==> config.mk <==
export PLATFORM = asap7
export DESIGN_NAME = bidir_port_ctrl
export DESIGN_NICKNAME = d
export VERILOG_FILES = /design/src/rtl/bidir_port_pkg.sv /design/src/rtl/bidir_port_sync.sv /design/src/rtl/bidir_port_ctrl.sv
export SDC_FILE = /design/constraint.sdc
export NUM_CORES = 1
export LEC_CHECK = 0
export ABC_CLOCK_PERIOD_IN_PS = 160
export BUFFER_PORTS_ARGS = -buffer_cell BUFx2_ASAP7_75t_R
export CAP_MARGIN = 20
export CORE_MARGIN = 0.75
export CORE_UTILIZATION = 47
export CORNER = BC
export DETAILED_ROUTE_END_ITERATION = 16
export PLACE_DENSITY = 0.76
export SLEW_MARGIN = 20
export SYNTH_ARGS = -nofsm -noshare
export SYNTH_HDL_FRONTEND = slang
export SYNTH_SLANG_ARGS = --single-unit
==> constraint.sdc <==
# times in ps, capacitances in fF
create_clock -name clk -period 160 [get_ports clk]
set_input_delay 32 -clock clk [delete_from_list [all_inputs] [get_ports clk]]
set_output_delay 32 -clock clk [all_outputs]
set_load 10 [all_outputs]
==> src/rtl/bidir_port_pkg.sv <==
// Shared types and constants for the bidirectional pad port controller.
// BIDIR_PORT_SYNC_EN selects a two-flop pad_i synchronizer instead of one register.
package bidir_port_pkg;

    typedef enum logic [1:0] {
        ST_IDLE   = 2'd0,
        ST_DRIVE  = 2'd1,
        ST_TURN   = 2'd2,
        ST_SAMPLE = 2'd3
    } state_t;

    localparam int CNT_W = 4;

`ifdef BIDIR_PORT_SYNC_EN
    localparam int SYNC_STAGES = 2;
`else
    localparam int SYNC_STAGES = 1;
`endif

endpackage

==> src/rtl/bidir_port_sync.sv <==
// WIDTH-wide register chain for the asynchronous pad readback; depth is SYNC_STAGES.
// Stage count follows BIDIR_PORT_SYNC_EN through bidir_port_pkg.
module bidir_port_sync
    import bidir_port_pkg::*;
#(
    parameter int WIDTH = 8
) (
    input  logic             clk,
    input  logic             reset_n,
    input  logic [WIDTH-1:0] d,
    output logic [WIDTH-1:0] q
);

    logic [WIDTH-1:0] stage_q [SYNC_STAGES];

    always_ff @(posedge clk) begin
        if (!reset_n) begin
            for (int i = 0; i < SYNC_STAGES; i++) stage_q[i] <= '0;
        end else begin
            stage_q[0] <= d;
            for (int i = 1; i < SYNC_STAGES; i++) stage_q[i] <= stage_q[i-1];
        end
    end

    assign q = stage_q[SYNC_STAGES-1];

endmodule

==> src/rtl/bidir_port_ctrl.sv <==
// Bidirectional pad controller: drives pads for a write, releases them for a
// turnaround, and samples synchronized pads for a read. Macro: BIDIR_PORT_SYNC_EN.
module bidir_port_ctrl
    import bidir_port_pkg::*;
#(
    parameter int WIDTH        = 8,
    parameter int DRIVE_CYCLES = 2,
    parameter int TURN_CYCLES  = 1
) (
    input  logic             clk,
    input  logic             reset_n,
    input  logic             wr_req,
    input  logic [WIDTH-1:0] wr_data,
    input  logic             rd_req,
    output logic [WIDTH-1:0] rd_data,
    output logic             rd_valid,
    output logic             wr_done,
    output logic             busy,
    output logic [WIDTH-1:0] pad_o,
    output logic             pad_t,
    input  logic [WIDTH-1:0] pad_i,
    output logic [1:0]       dbg_state
);

    // Handshake: a request is taken only on an edge where busy=0; requests seen
    // while busy are dropped. wr_done / rd_valid are single-cycle completion pulses.

    localparam logic [CNT_W-1:0] DRIVE_LD  = CNT_W'(DRIVE_CYCLES - 1);
    localparam logic [CNT_W-1:0] TURN_LD   = CNT_W'(TURN_CYCLES - 1);
    localparam logic [CNT_W-1:0] SAMPLE_LD = CNT_W'(SYNC_STAGES - 1);

    state_t           state_q, state_d;
    logic [CNT_W-1:0] cnt_q, cnt_d;
    logic [WIDTH-1:0] pad_o_q, rd_data_q, sync_q;
    logic             rd_valid_q, wr_done_q;
    logic             load_wr, wr_fin, rd_fin;

    bidir_port_sync #(.WIDTH(WIDTH)) u_sync (
        .clk     (clk),
        .reset_n (reset_n),
        .d       (pad_i),
        .q       (sync_q)
    );

    // Counter holds remaining cycles minus one; it is reloaded on every state entry.
    always_comb begin
        state_d = state_q;
        cnt_d   = cnt_q;
        load_wr = 1'b0;
        wr_fin  = 1'b0;
        rd_fin  = 1'b0;
        case (state_q)
            ST_IDLE: begin
                if (wr_req) begin
                    state_d = ST_DRIVE;
                    cnt_d   = DRIVE_LD;
                    load_wr = 1'b1;
                end else if (rd_req) begin
                    state_d = ST_SAMPLE;
                    cnt_d   = SAMPLE_LD;
                end
            end
            ST_DRIVE: begin
                if (cnt_q == '0) begin
                    state_d = ST_TURN;
                    cnt_d   = TURN_LD;
                end else begin
                    cnt_d = cnt_q - 1'b1;
                end
            end
            ST_TURN: begin
                if (cnt_q == '0) begin
                    state_d = ST_IDLE;
                    wr_fin  = 1'b1;
                end else begin
                    cnt_d = cnt_q - 1'b1;
                end
            end
            ST_SAMPLE: begin
                if (cnt_q == '0) begin
                    state_d = ST_IDLE;
                    rd_fin  = 1'b1;
                end else begin
                    cnt_d = cnt_q - 1'b1;
                end
            end
            default: state_d = ST_IDLE;
        endcase
    end

    always_ff @(posedge clk) begin
        if (!reset_n) begin
            state_q    <= ST_IDLE;
            cnt_q      <= '0;
            pad_o_q    <= '0;
            rd_data_q  <= '0;
            rd_valid_q <= 1'b0;
            wr_done_q  <= 1'b0;
        end else begin
            state_q    <= state_d;
            cnt_q      <= cnt_d;
            rd_valid_q <= rd_fin;
            wr_done_q  <= wr_fin;
            if (load_wr) pad_o_q   <= wr_data;
            if (rd_fin)  rd_data_q <= sync_q;
        end
    end

    // The bus is driven only in DRIVE, so a read can never leave it driven.
    assign pad_t     = (state_q != ST_DRIVE);
    assign busy      = (state_q != ST_IDLE);
    assign pad_o     = pad_o_q;
    assign rd_data   = rd_data_q;
    assign rd_valid  = rd_valid_q;
    assign wr_done   = wr_done_q;
    assign dbg_state = state_q;

endmodule

After elaboration in Yosys (flattened, before gate mapping)

Memory sizes are Yosys's and may differ from the RTL's. A register that Yosys moved wholly into a read port is not among the register bits.
Index checks and enable logic that the tools add are counted.

Add/sub/neg operators: 1
Equal/unequal tests: 8
Muxes and demuxes: 18
Reductions and logical operators: 9

Operators by type and width:

| cell                | number |
|---|---|
| $mux 4              | 4 |
| $pmux 4 s3          | 1 |
| $mux 2              | 4 |
| $mux 8              | 1 |
| $reduce_or 8->1     | 1 |
| $mux 1              | 7 |
| $pmux 2 s3          | 1 |
| $eq 2x2->1 const B  | 2 |
| $logic_not 4->1     | 1 |
| $ne 2x1->1 const B  | 2 |
| $ne 2x2->1 const B  | 2 |
| $reduce_and 2->1    | 2 |
| $sub 4x1->4 const B | 1 |
| $ne 3x3->1 const B  | 1 |
| $reduce_and 3->1    | 1 |
| $eq 2x1->1 const B  | 1 |
| $logic_not 2->1     | 1 |
| $reduce_bool 2->1   | 1 |
| $reduce_or 2->1     | 1 |
| $logic_not 1->1     | 1 |

Flip-flop bits (word level): 16
RAM bits: 8
Bits of input ports: 20
Output and inout port bits: 22
Word-level logic and storage cells: 42
Memories: 1

Memories:

| name           | words | bits a word | read ports | clocked after memory_dff | wr ports | RTL line              | source |
|---|---|---|---|---|---|---|---|
| u_sync.stage_q | 1     | 8           | 1          | 1                        | 1        | bidir_port_sync.sv:14 | `logic [WIDTH-1:0] stage_q [SYNC_STAGES];` |

Logic depth before layout (Yosys ltp)

Gate-level depths: netlist of run 1.

Word-level depth: 4
Mapped depth: 7
Gate-level depth less buffers: 5

By module

Synthesis of run 1 repeated with hierarchy kept, for this count alone.

Cell total of the unflattened synthesis: 143
Area total of the unflattened synthesis: 19.931 sq um

By module, submodules not included:

| module          | instances | cells each | area each (sq um) |
|---|---|---|---|
| bidir_port_ctrl | 1         | 119        | 16.548 |
| bidir_port_sync | 1         | 24         | 3.383 |

Worst setup path before layout of run 1

OpenSTA, ideal clock, no wires.

Path type: register to register
Start: register state_q[1], in the netlist dbg_state[1]
End: register cnt_q[1]
Library setup time: 15.0 ps
Arrival time: 158.9 ps
Required time: 145.0 ps
Setup slack: -13.9 ps
Cell stages (with the launch flop): 5
Path buffers: 0
Clock period less this slack: 173.9 ps
Path through: DFFHQNx1 INVx1 AO22x2 AO221x1 AND2x2

Longest elaborated chain between the ends: 4

Ends and longest elaborated chain:

| item                              | RTL line               | source |
|---|---|---|
| start, declared                   | bidir_port_ctrl.sv:32  | `state_t state_q, state_d;` |
| start signal, assigned            | bidir_port_ctrl.sv:100 | `state_q <= state_d;` |
| $eq 2x2->1                        | bidir_port_ctrl.sv:52  | `case (state_q)` |
| $reduce_or 2->1 (no source line)  | --                     |  |
| $ne 2x2->1 (no source line)       | --                     |  |
| $reduce_and 2->1 (no source line) | --                     |  |
| end signal, assigned              | bidir_port_ctrl.sv:101 | `cnt_q <= cnt_d;` |
| end, declared                     | bidir_port_ctrl.sv:33  | `logic [CNT_W-1:0] cnt_q, cnt_d;` |

Parallel ways exist; a longest one is shown, timed or not.
A chain may end at the register's enable or synchronous reset.

Worst setup path after layout of run 1

Start: register state_q[0], in the netlist dbg_state[0]
End: output port pad_t

Longest elaborated chain between the ends: 1

Ends and longest elaborated chain:

| item          | RTL line               | source |
|---|---|---|
| $ne 2x1->1    | bidir_port_ctrl.sv:110 | `assign pad_t = (state_q != ST_DRIVE);` |
| end, declared | bidir_port_ctrl.sv:20  | `output logic pad_t,` |

Every way passes these cells.

==> results of run 1 <==
==> through the flow <==
step                      setup WS [ps]  hold WS, ps  total power, W  TNS, ps  utilization
after global placement             7.20         45.7        0.000646        0        0.595
final                             -6.96         4.33        0.000873    -15.7        0.639
after CTS                         -5.42         3.27        0.000875    -12.3        0.638
after detailed placement           5.83         45.8        0.000649        0        0.595
after floorplan                   0.402         34.2        0.000596        0            -
after global routing              -12.6         1.29        0.000899    -35.2        0.639
==> registers in the layout, indices dropped and copies added (netlist names) <==
name / flops
wr_done: 1
rd_valid: 1
u_sync.stage_q: 8
dbg_state: 2
rd_data: 8
pad_o: 8
cnt_q: 4
==> layout by cell type, fill, tap and decap left out, drive strengths merged, types with 2 or more instances in the layout <==
master	count
DFFHQN	32
AO221	2
OA211	20
NAND2	14
NOR2	4
AND2	11
OA21	2
BUF	62
INV	36
AND4	3
AO21	10
==> worst max-delay path: stages (launching register included) <==
cell      delay (ps)
DFFHQNx1          47
BUFx3             19
INVx3              7
NAND2x2            8
BUFx6f            16
==> path summary, 6_finish.rpt <==
path	start	to	slack, ps	cells after the start
max	dbg_state[0]	pad_t	-7	4
min	pad_i[1]	u_sync.stage_q[0][1]	4	2
max reg2reg	dbg_state[1]	cnt_q[1]	3	6
min reg2reg	u_sync.stage_q[0][7]	rd_data[7]	47	2
==> final cells by class <==
type	count	area (sq um)	area share
clock buffers	7	0.671	0.0267
clock inverters	1	0.0729	0.00291
inverters	35	1.65	0.0657
multi-input cells	70	7.32	0.292
flip-flops and latches	32	9.35	0.373
well taps	46	1.34	0.0535
repair buffers	55	4.68	0.187
==> power breakdown <==
part	leakage [nW]	internal, W	total [W]	switching (W)
Clock	0.538	0.0000953	0.000198	0.000102
Sequential	5.23	0.000340	0.000356	0.0000159
Combinational	10.3	0.000139	0.000320	0.000181
Total	16.0	0.000574	0.000873	0.000299
==> cell usage after synthesis (all sizes together) <==
cell	instances	area, sq um
AND2	11	0.962
OA21	2	0.204
NAND2	14	1.28
AO221	2	0.292
OR4	1	0.102
NOR2	4	0.350
AND4	3	0.335
OA211	20	2.33
DFFHQN	32	9.33
OAI22	1	0.146
AO22	1	0.146
INV	35	1.55
BUF	9	1.06
AO21	10	0.875
AO32	1	0.117
==> logic make-up (layout without fill, tap and decap cells) <==
| logic type | Yosys count | count (layout) | share of synthesized area |
|---|---|---|---|
| buf+inv | 44 | 98 | 0.137 |
| compound gates | 37 | 37 | 0.215 |
| simple gates | 33 | 33 | 0.159 |
| flops | 32 | 32 | 0.489 |
==> routing by layer <==
metal | share of wire | vias up
M7 | 0 | -
M6 | 0 | 0
M5 | 0.060 | 0
M4 | 0.094 | 27
M3 | 0.46 | 84
M2 | 0.38 | 646
M1 | - | 572
==> repair_timing <==
item | in CTS | in global routing
pin swaps | 2 | 0
hold buffers | 0 | 0
setup buffers | 6 | 0
gates resized for setup | 13 | 1
setup endpoints to repair | 4 | 12
cloned | 0 | 0
==> results_dict.tcl, run 1 <==
set metrics [dict create \
    finalCritPeriodShare 1.04 \
    n_fill_cell 216 \
    irDropWorstVdd_v 0.0108 \
    m4_length_microns 30 \
    dr_wl_m3_microns 148 \
    die-area_sq_um 62.0 \
    grt_usage 0.0718 \
    grt_pass1_wl_microns 542 \
    diodes 0 \
    firstDrtPassIters 3 \
    cp.required_ps 128 \
    gr-total-overflow 0 \
    grt_use_m4 0.0294 \
    dpl_cell_area_sq_um 23.3 \
    htree_levels 2 \
    synth_area_sq_um 19.1 \
    synth-seq-cells 32 \
    core-area_sq_um 39.2 \
    slew_headroom 0.785 \
    cts.path.max_buffers 2 \
    yosysSeqAreaShare 0.489 \
    wl_per_cell_microns 1.30 \
    grt_use_m3 0.135 \
    layout_min_cycle_time_ps 167 \
    rsz0062_at_grt "true" \
    area_growth_pct 31.4 \
    cts_inserted_buffers 5 \
    hold_path_class "primary input to register" \
    rows 23 \
    crit_arrival_ps 135 \
    vias_per_cell 5.40 \
    finalHoldViolCount 0 \
    gr-max-usage-layer "M2" \
    cts.sinks 32 \
    worst_pin_slew_ps 68.7 \
    drv_cap 0 \
    path_max_fanout 3 \
    syn_inst 146 \
    drc 0 \
    status "finished, violations left" \
    postLayoutCellArea_sq_um 25.1 \
    post_route_cells_drive_above_1_share 0.530 \
    initial_core_util 0.486 \
    clkTransAtPathRegs_ps 22 \
    wirelength_m2_microns 120 \
    final_nets 219 \
    vias 1329 \
    fin_cells 246 \
    crit_path_start_kind "register" \
    power.leakage_nw 16.0 \
    hpwl_microns 235 \
    skew_ps 2.46 \
    grt_max_degree 33 \
    slew_violations 0 \
    p_per_area_mw_per_mm2 34800 \
    cts-root-buf "BUFx2" \
    portBuffers 41 \
    clock_latency_ps 36 \
    dpl.cell_count 232 \
    place.gp.congestion 0.510 \
    violations "negative setup slack" \
    finalSetupViolations 4 \
    grt_pass1_vias 1364 \
    ys_types 20 \
    drt_iter0_drc 42 \
    wirelength_microns 319 \
    dieWidth_microns 7.87 \
    max_freq_mhz 5990 \
    cts_tree "done" \
    crit_type "register to output port" \
    antenna_left 0 \
    synth_fp_nets 166 \
    chipHeight_microns 7.87 \
    grt_use_m2 0.154 \
    yosys_warnings 1 \
    synth_area_per_cell_sq_um 0.131 \
    endpoint_kind "output port" \
    setup_ws_ps -6.96 \
    ios 42 \
]
Note: power is estimated with default switching activity, not from simulation.
==> inputs of run 2 (changes only) <==
- CORE_UTILIZATION: 47 -> 49
- CTS_BUF_LIST: default -> BUFx4_ASAP7_75t_R BUFx8_ASAP7_75t_R
- PLACE_DENSITY: 0.76 -> 0.79
==> run 2 against run 1 <==
Effect of this change: the run still ends with negative setup slack unresolved; non-clock buffer count is 6 higher; clock power shrank 6%; wire length is 4.1% higher; sequential share of layout area down 0.66 points; power increased by 0.63%; sequential cell count stayed put; first-iteration DRC count is 52% lower; sequential power is essentially flat; fmax is 0.15% lower; clock skew decreased by 0.57 ps; global-route usage fell by 0.27 points; clock-buffer cell count is 1 lower; critical endpoint is now busy.
==> results_dict.tcl, run 2 (synthesis results as in run 1) <==
set metrics [dict create \
    cts_tree "done" \
    max_freq_mhz 5980 \
    vias 1405 \
    cp.required_ps 128 \
    gr-total-overflow 0 \
    layout_commonest_cell "BUFx2" \
    clkTransAtPathRegs_ps 14 \
    power.leakage_nw 16.7 \
    hold_path_class "primary input to register" \
    crit_chain "BUFx3 -> AND2x4 -> INVx6 -> BUFx12f" \
    path_delay_family "flip-flops" \
    grt_max_degree 33 \
    path_buf_inv 3 \
    fin_cells 249 \
    cts_inserted_buffers 5 \
    endpoint_kind "output port" \
    cts.path.max_buffers 2 \
    grt_usage 0.0690 \
    dr_wl_m3_microns 153 \
    crit_arrival_ps 135 \
    post_route_cells_drive_above_1_share 0.541 \
    finalSetupViolations 5 \
    irDropWorstVdd_v 0.00960 \
    n_fill_cell 180 \
    crit_type "register to output port" \
    drt_iter0_drc 20 \
    skew_ps 1.89 \
    rows 22 \
    initial_core_util 0.517 \
    area_growth_pct 33.8 \
    dpl.cell_count 230 \
    rsz0062_at_grt "true" \
    crit_path_start_kind "register" \
    grt_pass1_wl_microns 513 \
    r2r_cells 7 \
    cts.sinks 32 \
    antenna_left 0 \
    chipHeight_microns 7.74 \
    wirelength_m2_microns 127 \
    place.gp.congestion 0.526 \
    cts-root-buf "BUFx4" \
    slowest_delay_ps 39 \
    fin_util 0.692 \
    p_per_area_mw_per_mm2 34400 \
    layout_min_cycle_time_ps 167 \
    slew_headroom 0.785 \
    holdPathStages 2 \
    wirelength_microns 332 \
    diodes 0 \
    final_cell_mix "BUFx2, INVx1, DFFHQNx1, OA211x2, BUFx3" \
    core-area_sq_um 36.9 \
    ios 42 \
    worst_pin_slew_ps 68.9 \
    htree_levels 2 \
    firstDrtPassIters 2 \
    place_ws_ps 3.91 \
    final.setup.tns_ps -17.2 \
    critPathSlowestCell "DFFHQNx1" \
    portBuffers 41 \
    slew_violations 0 \
    drc 0 \
    dieWidth_microns 7.74 \
    setup_ws_ps -7.21 \
    finalCritPeriodShare 1.05 \
    path_max_fanout 3 \
    hpwl_microns 227 \
    m4_length_microns 32 \
    status "finished, violations left" \
    drv_cap 0 \
    grt_pass1_vias 1263 \
    clock_latency_ps 39 \
    wl_per_cell_microns 1.33 \
    violations "negative setup slack" \
    final_nets 225 \
    crit_cells 4 \
    finalPower_w 0.000879 \
    finalHoldViolCount 0 \
    vias_per_cell 5.64 \
    die-area_sq_um 59.9 \
]
[run 2: cell types whose count changed in the layout (fill, tap and decap cells not counted), sizes merged]
cell  before  now
BUF       62   67
[run 2: worst paths after layout]
check	from	to	slack (ps)
setup / recovery	dbg_state[0]	busy	-7
hold / removal	pad_i[6]	u_sync.stage_q[0][6]	3
setup reg to reg	dbg_state[0]	cnt_q[1]	-0.7
hold reg to reg	u_sync.stage_q[0][4]	rd_data[4]	48
[run 2: through the flow]
step	hold slack, ps	instance area (sq um)
final	3.12	25.5
after global routing	1.82	25.5
after CTS	2.71	24.8
after detailed placement	45.8	23.3
after global placement	45.7	23.3
after floorplan	34.2	19.3
[run 2: cell type report]
type                       instances  area, sq um  area share
clock buffer                       6        0.612      0.0240
inverter                          35         1.68      0.0657
tap                               44         1.28      0.0503
clock inverter                     1       0.0583     0.00228
multi-input combinational         70         7.32       0.287
timing repair buffer              61         5.23       0.205
sequential                        32         9.35       0.366
[run 2: per-layer routing]
metal	up-vias	global-route usage	share of wire
M7	-	0	0
M6	0	0	0
M5	0	0.0301	0.057
M4	28	0.0384	0.096
M3	83	0.125	0.46
M2	711	0.147	0.38
M1	583	-	-
[run 2: what timing repair did]
item                       4_1_cts  5_1_grt
hold buffers                     0        0
gates resized for setup         13        4
gates cloned                     0        0
pin swaps                        2        1
setup buffers                    5        7
setup endpoints to repair        4       16
[run 2: worst register-to-register path, stage delays in order, from the launching register on]
cell and delay (ps):
DFFHQNx1 39, BUFx3 18, AND2x4 17, INVx6 7, BUFx3 15, AND4x2 27, AO221x1 16, AND2x2 15
[run 2: power breakdown]
group          switching, W  total [W]  internal, W
logic              0.000188   0.000335     0.000148
clock network     0.0000947   0.000186    0.0000914
registers         0.0000148   0.000357     0.000342
total              0.000297   0.000879     0.000582
